This design was run with a modified .lib file in place of the original IHP SG13G2 PDK's. Gate delays, capacitances and power were changed (see the excerpt below), so these are not the results of the original IHP SG13G2. The PDK's .lef, .gds and wire RC files are unchanged.

--- src/rtl/alu_chunk_seq_if.sv ---
// Request/result handshake bundle for alu_chunk_seq: a valid/ready request
// side (operands in) and a valid/ready result side (s/cout out).
interface alu_chunk_seq_if #(
    parameter int WIDTH = 64
);
    logic             in_valid;
    logic             in_ready;
    logic [WIDTH-1:0] a;
    logic [WIDTH-1:0] b;
    logic             cin;
    logic [1:0]       op;
    logic             out_valid;
    logic             out_ready;
    logic [WIDTH-1:0] s;
    logic             cout;

    modport master (
        output in_valid, a, b, cin, op, out_ready,
        input  in_ready, out_valid, s, cout
    );

    modport slave (
        input  in_valid, a, b, cin, op, out_ready,
        output in_ready, out_valid, s, cout
    );
endinterface

--- src/rtl/alu_chunk_seq.sv ---
// Multi-cycle ALU: evaluates a WIDTH-bit NOR/XOR/ADD/SUB one CHUNK-bit slice
// per clock, carrying between slices in a register.
module alu_chunk_seq #(
    parameter int WIDTH = 64,
    parameter int CHUNK = 8
) (
    input  logic           clk,
    input  logic           rst,
    alu_chunk_seq_if.slave bus
);
    localparam int NCHUNK = (CHUNK > 0) ? (WIDTH / CHUNK) : 1;
    localparam int IDXW   = (NCHUNK > 1) ? $clog2(NCHUNK) : 1;
    localparam int OFSW   = (WIDTH > 1) ? $clog2(WIDTH) : 1;
    localparam logic [IDXW-1:0] LAST_IDX = IDXW'(NCHUNK - 1);

    localparam logic [1:0] OP_NOR = 2'b00;
    localparam logic [1:0] OP_XOR = 2'b01;
    localparam logic [1:0] OP_SUB = 2'b11;

    generate
        if (WIDTH < 1 || CHUNK < 1 || CHUNK > WIDTH || (WIDTH % CHUNK) != 0) begin : g_bad_params
            $error("alu_chunk_seq: need 1 <= CHUNK <= WIDTH and WIDTH %% CHUNK == 0");
        end
    endgenerate

    typedef enum logic [1:0] {
        IDLE,
        CALC,
        DONE
    } state_t;

    state_t           state;
    logic [WIDTH-1:0] a_q;
    logic [WIDTH-1:0] b_q;
    logic [1:0]       op_q;
    logic             carry_q;
    logic [IDXW-1:0]  idx;
    logic [WIDTH-1:0] s_q;
    logic             cout_q;
    logic             out_valid_q;

    logic [OFSW-1:0]  bit_ofs;
    logic [CHUNK-1:0] a_sl;
    logic [CHUNK-1:0] b_sl;
    logic [CHUNK-1:0] b_eff;
    logic [CHUNK-1:0] res_sl;
    logic [CHUNK:0]   sum;
    logic             carry_nxt;

    // Slice datapath: subtraction is a + ~b + carry, so only b needs inverting.
    always_comb begin
        bit_ofs   = OFSW'(32'(idx) * 32'(CHUNK));
        a_sl      = a_q[bit_ofs +: CHUNK];
        b_sl      = b_q[bit_ofs +: CHUNK];
        b_eff     = (op_q == OP_SUB) ? ~b_sl : b_sl;
        sum       = {1'b0, a_sl} + {1'b0, b_eff} + {{CHUNK{1'b0}}, carry_q};
        case (op_q)
            OP_NOR:  res_sl = ~(a_sl | b_sl);
            OP_XOR:  res_sl = a_sl ^ b_sl;
            default: res_sl = sum[CHUNK-1:0];
        endcase
        carry_nxt = op_q[1] & sum[CHUNK];
    end

    // Control FSM; the carry register doubles as the latched cin at acceptance.
    always_ff @(posedge clk) begin
        if (rst) begin
            state       <= IDLE;
            a_q         <= '0;
            b_q         <= '0;
            op_q        <= OP_NOR;
            carry_q     <= 1'b0;
            idx         <= '0;
            s_q         <= '0;
            cout_q      <= 1'b0;
            out_valid_q <= 1'b0;
        end else begin
            case (state)
                IDLE: begin
                    if (bus.in_valid) begin
                        a_q     <= bus.a;
                        b_q     <= bus.b;
                        op_q    <= bus.op;
                        carry_q <= bus.cin;
                        idx     <= '0;
                        state   <= CALC;
                    end
                end
                CALC: begin
                    s_q[bit_ofs +: CHUNK] <= res_sl;
                    carry_q               <= carry_nxt;
                    if (idx == LAST_IDX) begin
                        cout_q      <= carry_nxt;
                        out_valid_q <= 1'b1;
                        state       <= DONE;
                    end else begin
                        idx <= idx + IDXW'(1);
                    end
                end
                DONE: begin
                    if (bus.out_ready) begin
                        out_valid_q <= 1'b0;
                        state       <= IDLE;
                    end
                end
                default: state <= IDLE;
            endcase
        end
    end

    assign bus.in_ready  = (state == IDLE);
    assign bus.out_valid = out_valid_q;
    assign bus.s         = s_q;
    assign bus.cout      = cout_q;
endmodule

--- src/flat_wrapper.sv ---
// flat-port wrapper written by rule: the top's interface ports become plain ports
module alu_chunk_seq_flat 
#(
    parameter int WIDTH = 64,
    parameter int CHUNK = 8
)
  (clk, rst, bus_in_valid, bus_a, bus_b, bus_cin, bus_op, bus_out_ready, bus_in_ready, bus_out_valid, bus_s, bus_cout);
  alu_chunk_seq_if #(.WIDTH(WIDTH)) bus_i ();
  input  logic clk;
  input  logic rst;
  input wire logic [$bits(bus_i.in_valid)-1:0] bus_in_valid;
  input wire logic [$bits(bus_i.a)-1:0] bus_a;
  input wire logic [$bits(bus_i.b)-1:0] bus_b;
  input wire logic [$bits(bus_i.cin)-1:0] bus_cin;
  input wire logic [$bits(bus_i.op)-1:0] bus_op;
  input wire logic [$bits(bus_i.out_ready)-1:0] bus_out_ready;
  output wire logic [$bits(bus_i.in_ready)-1:0] bus_in_ready;
  output wire logic [$bits(bus_i.out_valid)-1:0] bus_out_valid;
  output wire logic [$bits(bus_i.s)-1:0] bus_s;
  output wire logic [$bits(bus_i.cout)-1:0] bus_cout;
  assign bus_i.in_valid = bus_in_valid;
  assign bus_i.a = bus_a;
  assign bus_i.b = bus_b;
  assign bus_i.cin = bus_cin;
  assign bus_i.op = bus_op;
  assign bus_i.out_ready = bus_out_ready;
  assign bus_in_ready = bus_i.in_ready;
  assign bus_out_valid = bus_i.out_valid;
  assign bus_s = bus_i.s;
  assign bus_cout = bus_i.cout;
  alu_chunk_seq #(.WIDTH(WIDTH), .CHUNK(CHUNK)) u_core (.clk(clk), .rst(rst), .bus(bus_i));
endmodule
--- config.mk ---
export PLATFORM = ihp-sg13g2
export DESIGN_NAME = alu_chunk_seq_flat
export DESIGN_NICKNAME = d
export VERILOG_FILES = /design/src/rtl/alu_chunk_seq_if.sv /design/src/rtl/alu_chunk_seq.sv /design/src/flat_wrapper.sv
export SDC_FILE = /design/constraint.sdc
export NUM_CORES = 1
export LEC_CHECK = 0
export BUFFER_PORTS_ARGS = -buffer_cell sg13g2_buf_2
export CORE_MARGIN = 20
export CORE_UTILIZATION = 57
export CTS_BUF_LIST = sg13g2_buf_8 sg13g2_buf_16
export CTS_CLUSTER_SIZE = 5
export DETAILED_ROUTE_END_ITERATION = 10
export GPL_TIMING_DRIVEN = 0
export LIB_FILES = /design/modified/sg13g2_stdcell_typ_1p20V_25C.lib
export PLACE_DENSITY = 0.85
export SYNTH_ARGS = -nofsm -noshare
export SYNTH_HDL_FRONTEND = slang
export SYNTH_SLANG_ARGS = --single-unit
--- constraint.sdc ---
create_clock -name clk -period 3.2 [get_ports clk]
set_input_delay 0.64 -clock clk [delete_from_list [all_inputs] [get_ports clk]]
set_output_delay 0.64 -clock clk [all_outputs]
set_load 0.02 [all_outputs]
--- ihp-sg13g2_excerpts/config.mk ---
# Excerpt of ihp-sg13g2/config.mk
# A value set with ?= is a default, which the design's own settings replace.
export DONT_USE_CELLS += \
sg13g2_lgcp_1 \
sg13g2_sighold \
sg13g2_slgcp_1 \
sg13g2_dfrbp_2
export IO_PLACER_V ?= Metal2
export IO_PLACER_H ?= Metal3
export CORE_MARGIN ?= 17.5
export PLACE_DENSITY ?= 0.65
export MIN_ROUTING_LAYER    ?= Metal2
export MAX_ROUTING_LAYER    ?= Metal5
--- ihp-sg13g2_excerpts/tech.lef ---
# Excerpt of ihp-sg13g2/lef/sg13g2_tech.lef
LAYER Metal1
  TYPE ROUTING ;
  DIRECTION HORIZONTAL ;
  PITCH 0.42 ;
  WIDTH 0.16 ;
END Metal1
LAYER Metal2
  TYPE ROUTING ;
  DIRECTION VERTICAL ;
  PITCH 0.48 ;
  WIDTH 0.20 ;
END Metal2
LAYER Metal3
  TYPE ROUTING ;
  DIRECTION HORIZONTAL ;
  PITCH 0.42 ;
  WIDTH 0.20 ;
END Metal3
LAYER Metal4
  TYPE ROUTING ;
  DIRECTION VERTICAL ;
  PITCH 0.48 ;
  WIDTH 0.20 ;
END Metal4
LAYER Metal5
  TYPE ROUTING ;
  DIRECTION HORIZONTAL ;
  PITCH 0.42 ;
  WIDTH 0.20 ;
END Metal5
# Excerpt of ihp-sg13g2/lef/sg13g2_stdcell.lef
SITE CoreSite
  CLASS CORE ;
  SIZE 0.48 BY 3.78 ;
END CoreSite
--- ihp-sg13g2_excerpts/setRC.tcl ---
# Excerpt of ihp-sg13g2/setRC.tcl
# kohm/um and pF/um, for estimates until the routed wires are extracted.
set_layer_rc -layer Metal2 -resistance 2.53519E-03 -capacitance 1.69121E-04
set_layer_rc -layer Metal3 -resistance 1.54329E-03 -capacitance 1.82832E-04
set_layer_rc -layer Metal4 -resistance 6.31424E-04 -capacitance 1.66454E-04
set_layer_rc -layer Metal5 -resistance 6.84051E-04 -capacitance 8.57431E-05
set_wire_rc -signal -resistance 2.07259E-03 -capacitance 1.73072E-04
set_wire_rc -clock -resistance 2.48603E-03 -capacitance 1.44812E-04
--- ihp-sg13g2_excerpts/modified/cells.lib ---
/* modified .lib: these are not the original PDK's values */
/* Excerpt of the modified library that the flow read. Cells: for some kinds of gate, the type with
   the most total area after synthesis (run 1). Some cells of the worst setup path after layout (run
   1) are included. Some of that path's arcs have their delay table, with only the index points near
   the path's slews and loads. Of an arc's conditions, only those that set its delay on the path are
   kept. Further tables are examples, with their first few index points only. Other cells,
   attributes and tables are omitted. */
/* /design/modified/sg13g2_stdcell_typ_1p20V_25C.lib (modified) */
library (sg13g2_stdcell_typ_1p20V_25C) {
  delay_model : table_lookup;
  capacitive_load_unit (1,pf);
  leakage_power_unit : "1pW";
  time_unit : "1ns";
  voltage_unit : "1V";
  nom_voltage : 1.2;
  power_lut_template (POWER_7x7ds1) {
    variable_1 : input_transition_time;
    variable_2 : total_output_net_capacitance;
  }
  lu_table_template (TIMING_DELAY_7x7ds1) {
    variable_1 : input_net_transition;
    variable_2 : total_output_net_capacitance;
  }
  power_lut_template (passive_POWER_7x1ds1) {
    variable_1 : input_transition_time;
  }
  cell (sg13g2_a21oi_1) {
    area : 9.072;
    cell_leakage_power : 103.029;
    pin (Y) {
      direction : "output";
      function : "!((A1*A2)+B1)";
      max_capacitance : 0.3;
      internal_power () {
        related_pin : "B1";
        rise_power (POWER_7x7ds1) {
          index_1 ("0.0186, 0.0966");
          index_2 ("0.001, 0.0234");
          values ( \
            "0.00156539, 0.00187772", \
            "0.0015239, 0.00170401" \
          );
        }
      }
    }
    pin (A1) {
      direction : "input";
      capacitance : 0.00346601;
    }
    pin (A2) {
      direction : "input";
      capacitance : 0.00350691;
    }
    pin (B1) {
      direction : "input";
      capacitance : 0.00331003;
    }
  }
  cell (sg13g2_a21oi_2) {
    area : 14.5152;
    pin (Y) {
      direction : "output";
      function : "!((A1*A2)+B1)";
      max_capacitance : 0.6;
      timing () {
        related_pin : "B1";
        timing_sense : negative_unate;
        timing_type : combinational;
        when : "(A1 * !A2)";
        cell_rise (TIMING_DELAY_7x7ds1) {
          index_1 ("0.0186, 0.0966");
          index_2 ("0.001, 0.0468");
          values ( \
            "0.0341693, 0.150618", \
            "0.0561462, 0.180569" \
          );
        }
      }
    }
    pin (A1) {
      direction : "input";
      capacitance : 0.006685;
    }
    pin (A2) {
      direction : "input";
      capacitance : 0.00699232;
    }
    pin (B1) {
      direction : "input";
      capacitance : 0.00648613;
    }
  }
  cell (sg13g2_and2_1) {
    area : 9.072;
    cell_leakage_power : 63.3006;
    pin (X) {
      direction : "output";
      function : "(A*B)";
      max_capacitance : 0.3;
      timing () {
        related_pin : "A";
        timing_sense : positive_unate;
        timing_type : combinational;
        cell_rise (TIMING_DELAY_7x7ds1) {
          index_1 ("0.0186, 0.0966, 0.174");
          index_2 ("0.001, 0.0234");
          values ( \
            "0.0848608, 0.172905", \
            "0.126064, 0.215354", \
            "0.153102, 0.24345" \
          );
        }
      }
    }
    pin (A) {
      direction : "input";
      capacitance : 0.00358501;
    }
    pin (B) {
      direction : "input";
      capacitance : 0.00357593;
    }
  }
  cell (sg13g2_buf_1) {
    area : 7.2576;
    cell_leakage_power : 54.0553;
    pin (X) {
      direction : "output";
      function : "A";
      max_capacitance : 0.3;
    }
    pin (A) {
      direction : "input";
      capacitance : 0.00305558;
    }
  }
  cell (sg13g2_buf_16) {
    area : 45.36;
    pin (X) {
      direction : "output";
      function : "A";
      max_capacitance : 4.8;
      timing () {
        related_pin : "A";
        timing_sense : positive_unate;
        timing_type : combinational;
        cell_rise (TIMING_DELAY_7x7ds1) {
          index_1 ("0.0186, 0.0966, 0.174");
          index_2 ("0.001, 0.3744");
          values ( \
            "0.0688426, 0.159829", \
            "0.11514, 0.207594", \
            "0.145172, 0.240106" \
          );
        }
      }
    }
    pin (A) {
      direction : "input";
      capacitance : 0.0230174;
    }
  }
  cell (sg13g2_dfrbpq_1) {
    area : 48.9888;
    cell_leakage_power : 285.889;
    pin (Q) {
      direction : "output";
      function : "IQ";
      max_capacitance : 0.3;
      timing () {
        related_pin : "CLK";
        timing_sense : non_unate;
        timing_type : rising_edge;
        cell_rise (TIMING_DELAY_7x7ds1) {
          index_1 ("0.0186, 0.0966");
          index_2 ("0.0234, 0.039");
          values ( \
            "0.148443, 0.177464", \
            "0.174, 0.2031" \
          );
        }
      }
    }
    pin (CLK) {
      direction : "input";
      capacitance : 0.00396064;
      internal_power () {
        rise_power (passive_POWER_7x1ds1) {
          index_1 ("0.0186, 0.0966, 0.174");
          values ( \
            "0.00983165, 0.00948784, 0.00951134" \
          );
        }
      }
    }
    pin (D) {
      direction : "input";
      capacitance : 0.00203006;
    }
    pin (RESET_B) {
      direction : "input";
      capacitance : 0.00727392;
    }
    ff (IQ,IQN) {
      clear : "RESET_B'";
      clocked_on : "CLK";
      next_state : "D";
    }
  }
  cell (sg13g2_inv_1) {
    area : 5.4432;
    cell_leakage_power : 62.3732;
    pin (Y) {
      direction : "output";
      function : "!(A)";
      max_capacitance : 0.3;
      timing () {
        related_pin : "A";
        timing_sense : negative_unate;
        timing_type : combinational;
        cell_rise (TIMING_DELAY_7x7ds1) {
          index_1 ("0.0186, 0.0966, 0.174");
          index_2 ("0.001, 0.0234, 0.039");
          values ( \
            "0.0252946, 0.104423, 0.157609", \
            "0.0489951, 0.156676, 0.211981", \
            "0.0608349, 0.198067, 0.259822" \
          );
        }
      }
    }
    pin (A) {
      direction : "input";
      capacitance : 0.0029248;
    }
  }
  cell (sg13g2_mux4_1) {
    area : 38.1024;
    cell_leakage_power : 381.279;
    pin (X) {
      direction : "output";
      function : "(A0*(!S0*!S1))+(A1*(S0*!S1))+(A2*(!S0*S1))+(A3*(S0*S1))";
      max_capacitance : 0.3;
      timing () {
        related_pin : "S0";
        timing_sense : negative_unate;
        timing_type : combinational;
        when : "(A2 * !A3 * S1)";
        cell_fall (TIMING_DELAY_7x7ds1) {
          index_1 ("0.0186, 0.0966, 0.174");
          index_2 ("0.001, 0.0234");
          values ( \
            "0.130539, 0.184772", \
            "0.157067, 0.211205", \
            "0.173989, 0.228068" \
          );
        }
      }
    }
    pin (A0) {
      direction : "input";
      capacitance : 0.00319976;
    }
    pin (A1) {
      direction : "input";
      capacitance : 0.0031737;
    }
    pin (A2) {
      direction : "input";
      capacitance : 0.00319821;
    }
    pin (A3) {
      direction : "input";
      capacitance : 0.00326923;
    }
    pin (S0) {
      direction : "input";
      capacitance : 0.0094861;
    }
    pin (S1) {
      direction : "input";
      capacitance : 0.00577076;
    }
  }
  cell (sg13g2_nand2_1) {
    area : 7.2576;
    cell_leakage_power : 39.8103;
    pin (Y) {
      direction : "output";
      function : "!(A*B)";
      max_capacitance : 0.3;
      timing () {
        related_pin : "B";
        timing_sense : negative_unate;
        timing_type : combinational;
        cell_fall (TIMING_DELAY_7x7ds1) {
          index_1 ("0.0966, 0.174, 0.3294, 0.6408");
          index_2 ("0.001, 0.0234");
          values ( \
            "0.0495464, 0.137", \
            "0.0613961, 0.162978", \
            "0.0766365, 0.205496", \
            "0.0968817, 0.271655" \
          );
        }
      }
      internal_power () {
        related_pin : "B";
        rise_power (POWER_7x7ds1) {
          index_1 ("0.0186, 0.0966");
          index_2 ("0.001, 0.0234, 0.039");
          values ( \
            "0.00170715, 0.00183627, 0.00181467", \
            "0.00157364, 0.00171714, 0.00172169" \
          );
        }
      }
    }
    pin (A) {
      direction : "input";
      capacitance : 0.00282821;
    }
    pin (B) {
      direction : "input";
      capacitance : 0.00291856;
    }
  }
  cell (sg13g2_nor2_1) {
    area : 7.2576;
    cell_leakage_power : 79.6066;
    pin (Y) {
      direction : "output";
      function : "!(A+B)";
      max_capacitance : 0.3;
    }
    pin (A) {
      direction : "input";
      capacitance : 0.00374004;
    }
    pin (B) {
      direction : "input";
      capacitance : 0.00359044;
    }
  }
  cell (sg13g2_nor2b_1) {
    area : 9.072;
    pin (Y) {
      direction : "output";
      function : "!(A+!B_N)";
      max_capacitance : 0.3;
      timing () {
        related_pin : "B_N";
        timing_sense : positive_unate;
        timing_type : combinational;
        cell_fall (TIMING_DELAY_7x7ds1) {
          index_1 ("0.0186, 0.0966");
          index_2 ("0.001, 0.0234");
          values ( \
            "0.0394822, 0.0756557", \
            "0.0618569, 0.0988216" \
          );
        }
      }
    }
    pin (A) {
      direction : "input";
      capacitance : 0.00359588;
    }
    pin (B_N) {
      direction : "input";
      capacitance : 0.00278709;
    }
  }
  cell (sg13g2_o21ai_1) {
    area : 9.072;
    cell_leakage_power : 75.984;
    pin (Y) {
      direction : "output";
      function : "!((A1+A2)*B1)";
      max_capacitance : 0.3;
      timing () {
        related_pin : "A1";
        timing_sense : negative_unate;
        timing_type : combinational;
        cell_rise (TIMING_DELAY_7x7ds1) {
          index_1 ("0.0186, 0.0966, 0.174");
          index_2 ("0.001, 0.0234, 0.039");
          values ( \
            "0.0701836, 0.234808, 0.347533", \
            "0.100116, 0.268834, 0.381856", \
            "0.119578, 0.297953, 0.411389" \
          );
        }
      }
    }
    pin (A1) {
      direction : "input";
      capacitance : 0.00394471;
    }
    pin (A2) {
      direction : "input";
      capacitance : 0.0039085;
    }
    pin (B1) {
      direction : "input";
      capacitance : 0.00375527;
    }
  }
  cell (sg13g2_or3_1) {
    area : 12.7008;
    cell_leakage_power : 58.523;
    pin (X) {
      direction : "output";
      function : "(A+B+C)";
      max_capacitance : 0.3;
    }
    pin (A) {
      direction : "input";
      capacitance : 0.00329467;
    }
    pin (B) {
      direction : "input";
      capacitance : 0.00321009;
    }
    pin (C) {
      direction : "input";
      capacitance : 0.00305191;
    }
  }
  cell (sg13g2_or4_2) {
    area : 16.3296;
    pin (X) {
      direction : "output";
      function : "(A+B+C+D)";
      max_capacitance : 0.6;
      timing () {
        related_pin : "A";
        timing_sense : positive_unate;
        timing_type : combinational;
        cell_rise (TIMING_DELAY_7x7ds1) {
          index_1 ("0.0186, 0.0966, 0.174");
          index_2 ("0.001, 0.0468");
          values ( \
            "0.0847092, 0.167137", \
            "0.134178, 0.216878", \
            "0.170189, 0.254853" \
          );
        }
      }
    }
    pin (A) {
      direction : "input";
      capacitance : 0.00326126;
    }
    pin (B) {
      direction : "input";
      capacitance : 0.00316882;
    }
    pin (C) {
      direction : "input";
      capacitance : 0.00312865;
    }
    pin (D) {
      direction : "input";
      capacitance : 0.00302014;
    }
  }
  cell (sg13g2_tiehi) {
    area : 7.2576;
    cell_leakage_power : 34.8397;
    pin (L_HI) {
      direction : "output";
      function : "1";
    }
  }
  cell (sg13g2_xnor2_1) {
    area : 14.5152;
    cell_leakage_power : 126.599;
    pin (Y) {
      direction : "output";
      function : "!(A^B)";
      max_capacitance : 0.3;
      timing () {
        related_pin : "A";
        timing_sense : non_unate;
        timing_type : combinational;
        cell_rise (TIMING_DELAY_7x7ds1) {
          index_1 ("0.0186, 0.0966");
          index_2 ("0.001, 0.0234, 0.039");
          values ( \
            "0.0505884, 0.173366, 0.257003", \
            "0.0762022, 0.203282, 0.287257" \
          );
        }
      }
    }
    pin (A) {
      direction : "input";
      capacitance : 0.00719589;
    }
    pin (B) {
      direction : "input";
      capacitance : 0.00651304;
    }
  }
}
# results with the modified .lib
; ---- The excerpt's cells in the synthesized netlist (run 1)
[synth_cells_by_type]
columns = cell, count, total_area_um2
row1 = dfrbpq_1, 202, 9895.7
row2 = nand2_1, 311, 2257.1
row3 = a21oi_1, 181, 1642.0
row4 = mux4_1, 28, 1066.9
row5 = nor2_1, 106, 769.3
row6 = buf_1, 87, 631.4
row7 = o21ai_1, 37, 335.7
row8 = nor2b_1, 26, 235.9
row9 = xnor2_1, 13, 188.7
row10 = inv_1, 25, 136.1
row11 = and2_1, 11, 99.8
row12 = or3_1, 4, 50.8
row13 = buf_16, 1, 45.4
row14 = or4_2, 1, 16.3
row15 = tiehi, 1, 7.3
row16 = types not in the excerpt (19), 162, 1910.3
row17 = total, 1196, 19288.7

; ---- Slew, load and delay along the final worst setup path (run 1)
; Extracted parasitics: loads include the wires, and delays are computed at the effective capacitance, not at the whole load.
[layout_path_start]
kind = reg-to-reg
launch_clk_at_ns = 0.4535
[layout_arcs]
columns = cell, arc, edge_in_out, wire_delay_in_ns, input_transition_ns, fanout, load_cap_pF, arc_delay_ns
row1 = dfrbpq_1, CLK->Q, rise->rise, 0.0000, 0.0332, 2, 0.0316, 0.1683
row2 = buf_16, A->X, rise->rise, 0.0004, 0.0896, 3, 0.0343, 0.1192
row3 = buf_8, A->X, rise->rise, 0.0002, 0.0313, 8, 0.0904, 0.1185
row4 = buf_8, A->X, rise->rise, 0.0013, 0.0697, 3, 0.0602, 0.1272
row5 = buf_8, A->X, rise->rise, 0.0004, 0.0533, 8, 0.1255, 0.1486
row6 = buf_8, A->X, rise->rise, 0.0011, 0.0914, 3, 0.0462, 0.1339
row7 = buf_8, A->X, rise->rise, 0.0002, 0.0464, 8, 0.1307, 0.1438
row8 = mux4_1, S0->X, rise->fall, 0.0075, 0.0962, 1, 0.0131, 0.1859
row9 = nor2b_1, B_N->Y, fall->fall, 0.0004, 0.0462, 1, 0.0090, 0.0603
row10 = a21oi_2, B1->Y, fall->rise, 0.0001, 0.0421, 2, 0.0349, 0.1282
row11 = buf_8, A->X, rise->rise, 0.0014, 0.1414, 3, 0.0266, 0.1453
row12 = buf_4, A->X, rise->rise, 0.0007, 0.0391, 8, 0.0405, 0.1403
row13 = nand2_1, A->Y, rise->fall, 0.0004, 0.0684, 1, 0.0083, 0.0655
row14 = a22oi_1, B2->Y, fall->rise, 0.0002, 0.0601, 1, 0.0077, 0.0888
row15 = or4_2, A->X, rise->rise, 0.0001, 0.0909, 1, 0.0153, 0.1563
row16 = buf_8, A->X, rise->rise, 0.0002, 0.0511, 5, 0.0267, 0.1004
row17 = nand3_1, B->Y, rise->fall, 0.0004, 0.0339, 2, 0.0097, 0.0926
row18 = a221oi_1, B1->Y, fall->rise, 0.0002, 0.0885, 4, 0.0201, 0.2486
row19 = nand2_1, B->Y, rise->fall, 0.0003, 0.2602, 1, 0.0048, 0.0897
row20 = a221oi_1, B1->Y, fall->rise, 0.0001, 0.0554, 1, 0.0092, 0.1548
row21 = buf_4, A->X, rise->rise, 0.0001, 0.1507, 8, 0.0537, 0.2179
row22 = a221oi_1, B2->Y, rise->fall, 0.0016, 0.0881, 1, 0.0066, 0.0868
[layout_path_end]
t_arrival_ns = 3.3916
t_required_ns = 3.5528
path_slack_ns = 0.1612

# results with the modified .lib
==> results.json, run 1 <==
{
  "critPathTopFamily": "buffers and inverters",
  "endpoint": "u_core.bus.s[47]",
  "dp_cells": 1676,
  "worst-path-buf-inv": 10,
  "cts_buffers": 50,
  "drive_gt1_share_pct": 17.6,
  "fmax_mhz": 329,
  "routedWlPerCell_um": 31.7,
  "clkLatencyLatePin_ns": 0.46,
  "grt_start_max_net_pins": 11,
  "syn_avg_cell_area_um2": 16.1,
  "ys.flop_type": "dfrbpq_1",
  "nWellTaps": 0,
  "port_buffers": 200,
  "swShare_pct": 20.9,
  "vias": 10900,
  "ys_types": 34,
  "cpMaxStageDelayCell": "a221oi_1",
  "hpwl_um": 40700,
  "fin_skew_ns": 0.0141,
  "gr-total-overflow": 0,
  "syn_inst": 1196,
  "end_kind": "flip-flop",
  "ys_seq_area_share_pct": 51.3,
  "final_area_um2": 25800,
  "netlist_area_um2": 19300,
  "ys_ff_latch": 202,
  "seq_power_share_pct": 39.6,
  "power.switching_w": 0.00169,
  "path_common_cell": "buf_8",
  "slew_viol_final": 0,
  "die_height_um": 224,
  "path_class": "reg2reg",
  "start_util_pct": 59.2,
  "relSlewSlack_pct": 83.5,
  "area_growth_pct": 33.6,
  "timing.hold.ws_ns": 0.212,
  "drc": 0,
  "min_period_ns": 3.04,
  "fin_nets": 1866,
  "gp_congestion": 0.566,
  "power_frac_clock_pct": 51.7,
  "clockBufferDepth": 3,
  "synth_largest_area_cell": "dfrbpq_1",
  "cp.arrival_ns": 3.39,
  "num_rows": 47,
  "comb_power_share_pct": 8.8,
  "place_area_um2": 23100,
  "rrSetupSlack_ns": 0.16,
  "ff2ff_path_depth": 21,
  "grtUsageTotal_pct": 14.2,
  "rr_endpoint": "u_core.bus.s[47]",
  "start_kind": "flip-flop",
  "rsz0062_at_grt": "false",
  "finalNonFillerCells": 1737,
  "slowest_delay_ns": 0.25,
  "firstDrtPassIters": 5,
  "peakVddDrop_v": 0.00595,
  "core_area_um2": 32600,
  "p_leak_nw": 373,
  "setup_tns_ns": 0,
  "hold_violations": 0,
  "cts_tree": "done",
  "synth-warning-count": 1,
  "vias_per_cell": 6.29,
  "synth_area_leaders": "dfrbpq_1 (51%), nand2_1 (12%), a21oi_1 (8.5%), mux4_1 (5.5%), nor2_1 (4.0%)",
  "final.period_utilization_pct": 95.0,
  "setup_viol": 0,
  "reg2reg_from": "u_core.idx[0]",
  "cp_num_cells": 21,
  "grt_first_pass_wirelength_um": 81200,
  "cts.root.buffer_cell": "buf_8",
  "clk_pin_slew_worst_paths_ns": 0.03,
  "dieArea_um2": 50200,
  "drv_cap": 0,
  "power.total_w": 0.00809,
  "path_cells": "buf_16, buf_8, buf_8, buf_8, buf_8, buf_8, mux4_1, nor2b_1, a21oi_2, buf_8, buf_4, nand2_1, a22oi_1, or4_2, buf_8, nand3_1, a221oi_1, nand2_1, a221oi_1, buf_4, a221oi_1",
  "antenna_found_initial": 0,
  "routed_wl_um": 55000,
  "io_pins": 202,
  "layout_commonest_cell": "nand2_1",
  "grt_pass1_vias": 10600,
  "drtIter0Drc": 755,
  "antennaDiodeCount": 0,
  "ant_nets": 0,
  "clock_sinks": 202,
  "p_per_area_nw_per_um2": 314,
  "internal_power_w": 0.00640,
  "htreeDepth": 3,
  "crit_start": "u_core.idx[0]",
  "required_ns": 3.55,
  "worstMarginPinSlew_ns": 0.415,
  "status": "finished clean",
  "die_w_um": 224,
  "cp_max_fo": 8,
  "final_cell_mix": "nand2_1 (311), buf_2 (216), dfrbpq_1 (202), tiehi (202), a21oi_1 (178)",
  "hold_path_class": "reg2reg",
  "drv_fanout": 0,
  "synth_top_area_share_pct": 51.3
}
==> state kept, by name, indices dropped and copies added, names as in the netlist <==
register,cells
u_core.a_q,64
u_core.b_q,64
u_core.bus.cout,1
u_core.bus.out_valid,1
u_core.bus.s,64
u_core.carry_q,1
u_core.idx,3
u_core.op_q,2
u_core.state,2
==> per-stage QoR <==
| stage | utilization (%) | worst slack, ns |
|---|---|---|
| floorplan | - | 0.862 |
| global placement | 69.3 | 0.272 |
| detailed placement | 71.0 | -1.90 |
| CTS | 78.8 | 0.000467 |
| global route | 79.1 | 0.0136 |
| finish | 79.1 | 0.161 |
==> cell usage after synthesis (7+ instances only) <==
master / number
and2_1: 11
dfrbpq_1: 202
buf_1: 87
nor2_1: 106
nor2b_1: 26
mux4_1: 28
nand3_1: 14
nor3_1: 51
nand2_1: 311
a21oi_1: 181
inv_1: 25
xnor2_1: 13
nand2b_1: 7
o21ai_1: 37
buf_2: 10
a221oi_1: 24
mux2_1: 16
==> worst min-delay path by stage <==
stage                                 from               end  slack (ns)  depth (start not counted)
after detailed placement  u_core.bus.s[26]  u_core.bus.s[26]        0.20                          2
after floorplan              u_core.b_q[9]     u_core.b_q[9]        0.20                          2
after global routing      u_core.bus.s[22]  u_core.bus.s[22]        0.22                          2
after global placement    u_core.bus.s[30]  u_core.bus.s[30]        0.20                          2
final                       u_core.b_q[36]    u_core.b_q[36]        0.21                          2
after CTS                  u_core.bus.s[2]   u_core.bus.s[2]        0.21                          2
==> cells by family (layout without fill, tap and decap cells) <==
group           Yosys count  after routing  synth area share (%)
simple gates            545            545                  22.0
xor+xnor                 17             17                  1.28
other cells               1            202                0.0376
flops                   202            202                  51.3
compound gates          254            254                  12.8
mux                      44             44                  7.04
buf+inv                 133            473                  5.56
==> worst register-to-register path, delay by kind of cell, from the launching register on <==
kind | cells | stage delay [ns]
AND/OR/NAND/NOR | 5 | 0.47
buffers and inverters | 10 | 1.40
flip-flops | 1 | 0.17
AO/OA/AOI/OAI | 5 | 0.71
multiplexers | 1 | 0.19
==> final cells by class <==
cell class,instances,area [um^2]
buffer,104,945
clock buffer,58,2410
fill,1260,6810
inverter,26,149
multi-input combinational,860,8330
sequential,202,9900
tie,202,1470
timing repair buffer,285,2570
==> per-layer routing <==
metal | GRT usage, % | wire (um)
Metal2 | 35.8 | 26500
Metal3 | 20.7 | 22900
Metal4 | 2.01 | 5540
Metal5 | 0 | 97
==> power by group through the flow <==
| stage | clock network [W] | registers (W) | logic [W] |
|---|---|---|---|
| final | 0.00418 | 0.00320 | 0.000711 |
| after global routing | 0.00427 | 0.00321 | 0.000760 |
| after CTS | 0.00416 | 0.00320 | 0.000680 |
| after detailed placement | 0 | 0.00323 | 0.000657 |
| after global placement | 0 | 0.00322 | 0.000605 |
| after floorplan | 0 | 0.00322 | 0.000410 |
==> timing repair <==
item,4_1_cts,5_1_grt
gates resized for setup,32,10
setup buffers,4,1
hold buffers,0,0
setup endpoints to repair,72,23
cloned,0,0
pin swaps,2,1
(Power assumes the default switching activity.)
==> run 2, diff against run 1 <==
--- a/config.mk
+++ b/config.mk
@@ -7,13 +7,13 @@
 export LEC_CHECK = 0
 export BUFFER_PORTS_ARGS = -buffer_cell sg13g2_buf_2
 export CORE_MARGIN = 20
-export CORE_UTILIZATION = 57
+export CORE_UTILIZATION = 61
 export CTS_BUF_LIST = sg13g2_buf_8 sg13g2_buf_16
 export CTS_CLUSTER_SIZE = 5
 export DETAILED_ROUTE_END_ITERATION = 10
 export GPL_TIMING_DRIVEN = 0
 export LIB_FILES = /design/modified/sg13g2_stdcell_typ_1p20V_25C.lib
-export PLACE_DENSITY = 0.85
+export PLACE_DENSITY = 0.9
 export SYNTH_ARGS = -nofsm -noshare
 export SYNTH_HDL_FRONTEND = slang
 export SYNTH_SLANG_ARGS = --single-unit
==> constraint.sdc (replaced) <==
create_clock -name clk -period 3.53 [get_ports clk]
set_input_delay 0.706 -clock clk [delete_from_list [all_inputs] [get_ports clk]]
set_output_delay 0.706 -clock clk [all_outputs]
set_load 0.02 [all_outputs]
# results with the modified .lib
==> results.json, run 2 (same netlist as run 1, synthesis figures left out) <==
{
  "dieArea_um2": 47400,
  "swShare_pct": 20.9,
  "cts.root.buffer_cell": "buf_8",
  "relSlewSlack_pct": 84.1,
  "hold_violations": 0,
  "final_cell_mix": "nand2_1 (311), buf_2 (215), dfrbpq_1 (202), tiehi (202), a21oi_1 (180)",
  "layout_commonest_cell": "nand2_1",
  "drive_gt1_share_pct": 17.1,
  "end_kind": "flip-flop",
  "drtIter0Drc": 1083,
  "min_period_ns": 3.34,
  "clkLatencyLatePin_ns": 0.46,
  "peakVddDrop_v": 0.00584,
  "hold_path_class": "reg2reg",
  "clock_sinks": 202,
  "die_w_um": 218,
  "gp_congestion": 0.557,
  "seq_power_share_pct": 39.6,
  "htreeDepth": 3,
  "path_class": "reg2reg",
  "power.total_w": 0.00732,
  "fin_skew_ns": 0.0131,
  "post-place-ws_ns": -1.60,
  "cpMaxStageDelayCell": "a221oi_1",
  "fin_util_pct": 83.0,
  "routed_wl_um": 55500,
  "wirelength_metal2_um": 27000,
  "p_per_area_nw_per_um2": 286,
  "drv_fanout": 0,
  "setup_viol": 0,
  "grt_pass1_vias": 10800,
  "metal3WireLength_um": 21900,
  "start_kind": "flip-flop",
  "vias_per_cell": 6.42,
  "io_pins": 202,
  "area_growth_pct": 32.9,
  "power_frac_clock_pct": 51.7,
  "required_ns": 3.89,
  "num_rows": 46,
  "path_cells": "buf_8, buf_2, buf_4, buf_2, buf_4, buf_4, buf_4, buf_4, mux4_1, a21oi_2, inv_1, a21o_1, a21oi_1, nand3_1, a221oi_1, nand2_1, a221oi_1, buf_4, a221oi_1",
  "routedWlPerCell_um": 32.0,
  "rrSetupSlack_ns": 0.19,
  "gr-total-overflow": 0,
  "rsz0062_at_grt": "false",
  "hpwl_um": 40100,
  "cp_max_fo": 8,
  "clockBufferDepth": 3,
  "cts_tree": "done",
  "grtUsageTotal_pct": 15.3,
  "antennaDiodeCount": 0,
  "slew_viol_final": 0,
  "drc": 0,
  "ant_nets": 0,
  "nWellTaps": 0,
  "firstDrtPassIters": 5,
  "worst_slack_ns": 0.185,
  "path_common_cell": "buf_4",
  "cp.arrival_ns": 3.71,
  "cts_buffers": 50,
  "grt_start_max_net_pins": 9,
  "critPathTopFamily": "buffers and inverters",
  "antenna_found_initial": 0,
  "clk_pin_slew_worst_paths_ns": 0.03,
  "fin_nets": 1862,
  "die_height_um": 218,
  "power.switching_w": 0.00153,
  "worst-path-buf-inv": 10,
  "drv_cap": 0,
  "port_buffers": 200,
  "internal_power_w": 0.00579,
  "status": "finished clean",
  "vias": 11100,
  "core_area_um2": 30900,
  "start_util_pct": 62.5,
  "fmax_mhz": 299,
  "slowest_delay_ns": 0.26,
  "comb_power_share_pct": 8.7,
  "grt_first_pass_wirelength_um": 82500,
  "worstMarginPinSlew_ns": 0.398,
  "p_leak_nw": 321,
  "route.metal4.wl_um": 6390,
  "final.period_utilization_pct": 94.8
}
==> run 2: power groups by stage <==
stage	Combinational [W]	Sequential (W)	Clock, W
after floorplan	0.000372	0.00292	0
after global placement	0.000544	0.00292	0
after detailed placement	0.000593	0.00292	0
after CTS	0.000614	0.00290	0.00377
after global routing	0.000682	0.00291	0.00387
final	0.000639	0.00290	0.00379
==> run 2: worst paths after layout <==
check	startpoint	depth (start not counted)	to
worst max register to register	u_core.idx[1]	19	u_core.bus.s[7]
worst min register to register	u_core.bus.s[30]	2	u_core.bus.s[30]
worst max-delay path	u_core.idx[1]	19	u_core.bus.s[7]
worst min-delay path	u_core.bus.s[30]	2	u_core.bus.s[30]
==> run 2: layout make-up <==
cell class / count / area, um^2
flip-flops and latches: 202 / 9900
plain buffers: 104 / 920
repair buffers: 281 / 2480
fillers: 1060 / 5240
multi-input cells: 860 / 8320
inverters: 26 / 147
tie cells: 202 / 1470
clock buffers: 58 / 2410
==> run 2: per-layer routing <==
layer | part of all wire, % | global-route usage [%]
Metal2 | 49 | 39.7
Metal3 | 39 | 21.7
Metal4 | 12 | 2.05
Metal5 | 0.38 | 0
==> run 2: stage by stage <==
| step | TNS [ns] | hold WS [ns] | area, um^2 | cells |
|---|---|---|---|---|
| final | 0 | 0.210 | 25600 | 1733 |
| after global routing | 0 | 0.215 | 25600 | 1733 |
| after CTS | 0 | 0.209 | 25600 | 1734 |
| after detailed placement | -71.09 | 0.203 | 23100 | 1677 |
| after global placement | 0 | 0.196 | 22600 | 1597 |
| after floorplan | 0 | 0.199 | 20700 | 1397 |
==> run 2: worst min-delay path, stage by stage (launching register included) <==
cell and delay (ns):
dfrbpq_1 0.12, nor2b_1 0.04, nor3_1 0.03
==> run 2: what timing repair did <==
item	CTS	global route
setup endpoints to repair	72	16
resized for setup	19	6
pin swaps	1	1
setup buffers	1	0
hold buffers	0	0
==> run 3, diff against run 2 <==
--- a/config.mk
+++ b/config.mk
@@ -5,15 +5,15 @@
 export SDC_FILE = /design/constraint.sdc
 export NUM_CORES = 1
 export LEC_CHECK = 0
-export BUFFER_PORTS_ARGS = -buffer_cell sg13g2_buf_2
 export CORE_MARGIN = 20
-export CORE_UTILIZATION = 61
+export CORE_UTILIZATION = 63
 export CTS_BUF_LIST = sg13g2_buf_8 sg13g2_buf_16
 export CTS_CLUSTER_SIZE = 5
 export DETAILED_ROUTE_END_ITERATION = 10
+export DONT_BUFFER_PORTS = 1
 export GPL_TIMING_DRIVEN = 0
 export LIB_FILES = /design/modified/sg13g2_stdcell_typ_1p20V_25C.lib
-export PLACE_DENSITY = 0.9
+export PLACE_DENSITY = 0.85
 export SYNTH_ARGS = -nofsm -noshare
 export SYNTH_HDL_FRONTEND = slang
 export SYNTH_SLANG_ARGS = --single-unit
# results with the modified .lib
==> results.json, run 3 (same netlist as run 1, synthesis figures left out) <==
{
  "cts_hold_buf": 0,
  "holdPathStages": 2,
  "clockBufferDepth": 3,
  "drtIter0Drc": 822,
  "layout_commonest_cell": "nand2_1",
  "cts_buffers": 50,
  "required_ns": 3.88,
  "drive_gt1_share_pct": 6.33,
  "routed_wl_um": 50300,
  "rr_endpoint": "u_core.bus.out_valid",
  "num_rows": 45,
  "drv_cap": 0,
  "ff2ff_path_depth": 16,
  "die_height_um": 215,
  "antennaDiodeCount": 0,
  "path_class": "reg2reg",
  "p_per_area_nw_per_um2": 303,
  "slowest_delay_ns": 0.32,
  "cts.root.buffer_cell": "buf_8",
  "io_pins": 202,
  "vias": 9899,
  "vias_per_cell": 6.46,
  "relSlewSlack_pct": 85.7,
  "path_cells": "buf_16, buf_4, buf_8, buf_4, buf_8, buf_8, buf_4, buf_4, buf_1, buf_1, and3_1, nand2_1, buf_1, buf_1, buf_1, a221oi_1",
  "final.period_utilization_pct": 96.1,
  "clk_pin_slew_worst_paths_ns": 0.03,
  "nWellTaps": 0,
  "post-place-ws_ns": -1.65,
  "fmax_mhz": 295,
  "worstMarginPinSlew_ns": 0.359,
  "path_common_cell": "buf_1",
  "setup_viol": 0,
  "area_growth_pct": 23.5,
  "power.total_w": 0.00721,
  "die_w_um": 215,
  "seq_power_share_pct": 40.4,
  "cp.arrival_ns": 3.74,
  "register_area_um2": 9900,
  "power.switching_w": 0.00147,
  "dieArea_um2": 46200,
  "hold_path_class": "reg2reg",
  "slew_viol_final": 0,
  "end_kind": "flip-flop",
  "port_buffers": 0,
  "routedWlPerCell_um": 32.8,
  "hp-start": "u_core.a_q[27]",
  "setup_tns_ns": 0,
  "start_kind": "flip-flop",
  "multi_input_area_um2": 8320,
  "swShare_pct": 20.4,
  "clkLatencyLatePin_ns": 0.45,
  "status": "finished clean",
  "p_leak_nw": 326,
  "grt_first_pass_wirelength_um": 73600,
  "min_period_ns": 3.39,
  "gr-total-overflow": 0,
  "fillers": 1119,
  "hold_violations": 0,
  "grtUsageTotal_pct": 14.3,
  "cp_max_fo": 8,
  "fin_util_pct": 80.2,
  "fin_skew_ns": 0.00933,
  "grt_pass1_vias": 9537,
  "worst_slack_ns": 0.139,
  "internal_power_w": 0.00573,
  "reg2reg_from": "u_core.idx[0]",
  "drv_fanout": 0,
  "rrSetupSlack_ns": 0.14,
  "min_to": "u_core.a_q[27]",
  "peakVddDrop_v": 0.00667,
  "ant_nets": 0,
  "grt_start_max_net_pins": 9,
  "timing.hold.ws_ns": 0.215,
  "comb_power_share_pct": 7.5,
  "gp_congestion": 0.559,
  "final_cell_mix": "nand2_1 (311), dfrbpq_1 (202), tiehi (202)",
  "firstDrtPassIters": 5,
  "hpwl_um": 39200,
  "start_util_pct": 64.9,
  "cts_tree": "done",
  "clock_sinks": 202,
  "fin_nets": 1662,
  "cpMaxStageDelayCell": "and3_1",
  "htreeDepth": 3,
  "drc": 0,
  "antenna_found_initial": 0,
  "power_frac_clock_pct": 52.1,
  "core_area_um2": 29700
}
run 3: metal layers:
layer | global-route usage [%] | wire (um)
Metal3 | 21.9 | 21500
Metal2 | 36.0 | 24800
Metal4 | 1.14 | 3940
Metal5 | 0 | 66
run 3: stage by stage:
step | cells | cell area, um^2
after detailed placement | 1477 | 21300
after floorplan | 1397 | 20700
after global placement | 1397 | 20700
after CTS | 1535 | 23800
after global routing | 1533 | 23800
final | 1533 | 23800
run 3: cell type report:
cell class	count	share of cell area, %
inverter	26	0.624
clock buffer	58	10.1
sequential	202	41.5
timing repair buffer	81	2.80
buffer	104	3.84
multi-input combinational	860	34.9
tie	202	6.15
run 3: timing repair:
action | CTS | global route
hold endpoints to repair | 0 | 0
setup buffers | 0 | 1
pin swaps | 0 | 1
setup endpoints to repair | 72 | 17
gates resized for setup | 17 | 9
run 3: power by group through the flow:
stage	Combinational, W	Clock [W]	Sequential [W]
final	0.000540	0.00376	0.00291
after global placement	0.000464	0	0.00293
after detailed placement	0.000511	0	0.00294
after global routing	0.000582	0.00385	0.00291
after CTS	0.000519	0.00376	0.00291
after floorplan	0.000372	0	0.00292
run 3: worst max path at each step:
stage             startpoint              endpoint  slack (ns)  cells past startpoint
5_1_grt        u_core.idx[0]      u_core.bus.s[23]       -0.02                     21
3_3_place_gp   u_core.idx[0]      u_core.bus.s[39]        0.63                     15
3_5_place_dp   u_core.idx[0]      u_core.bus.s[55]       -1.65                     19
4_1_cts        u_core.idx[0]      u_core.bus.s[23]       0.008                     21
2_1_floorplan  u_core.idx[0]      u_core.bus.s[15]        1.19                     15
6_report       u_core.idx[0]  u_core.bus.out_valid        0.14                     16
run 3: critical path: cells and delay by family, from the launching register on:
family,cells,cell delay [ns]
AND/OR/NAND/NOR,2,0.41
flip-flops,1,0.17
AO/OA/AOI/OAI,1,0.21
buffers and inverters,13,2.48
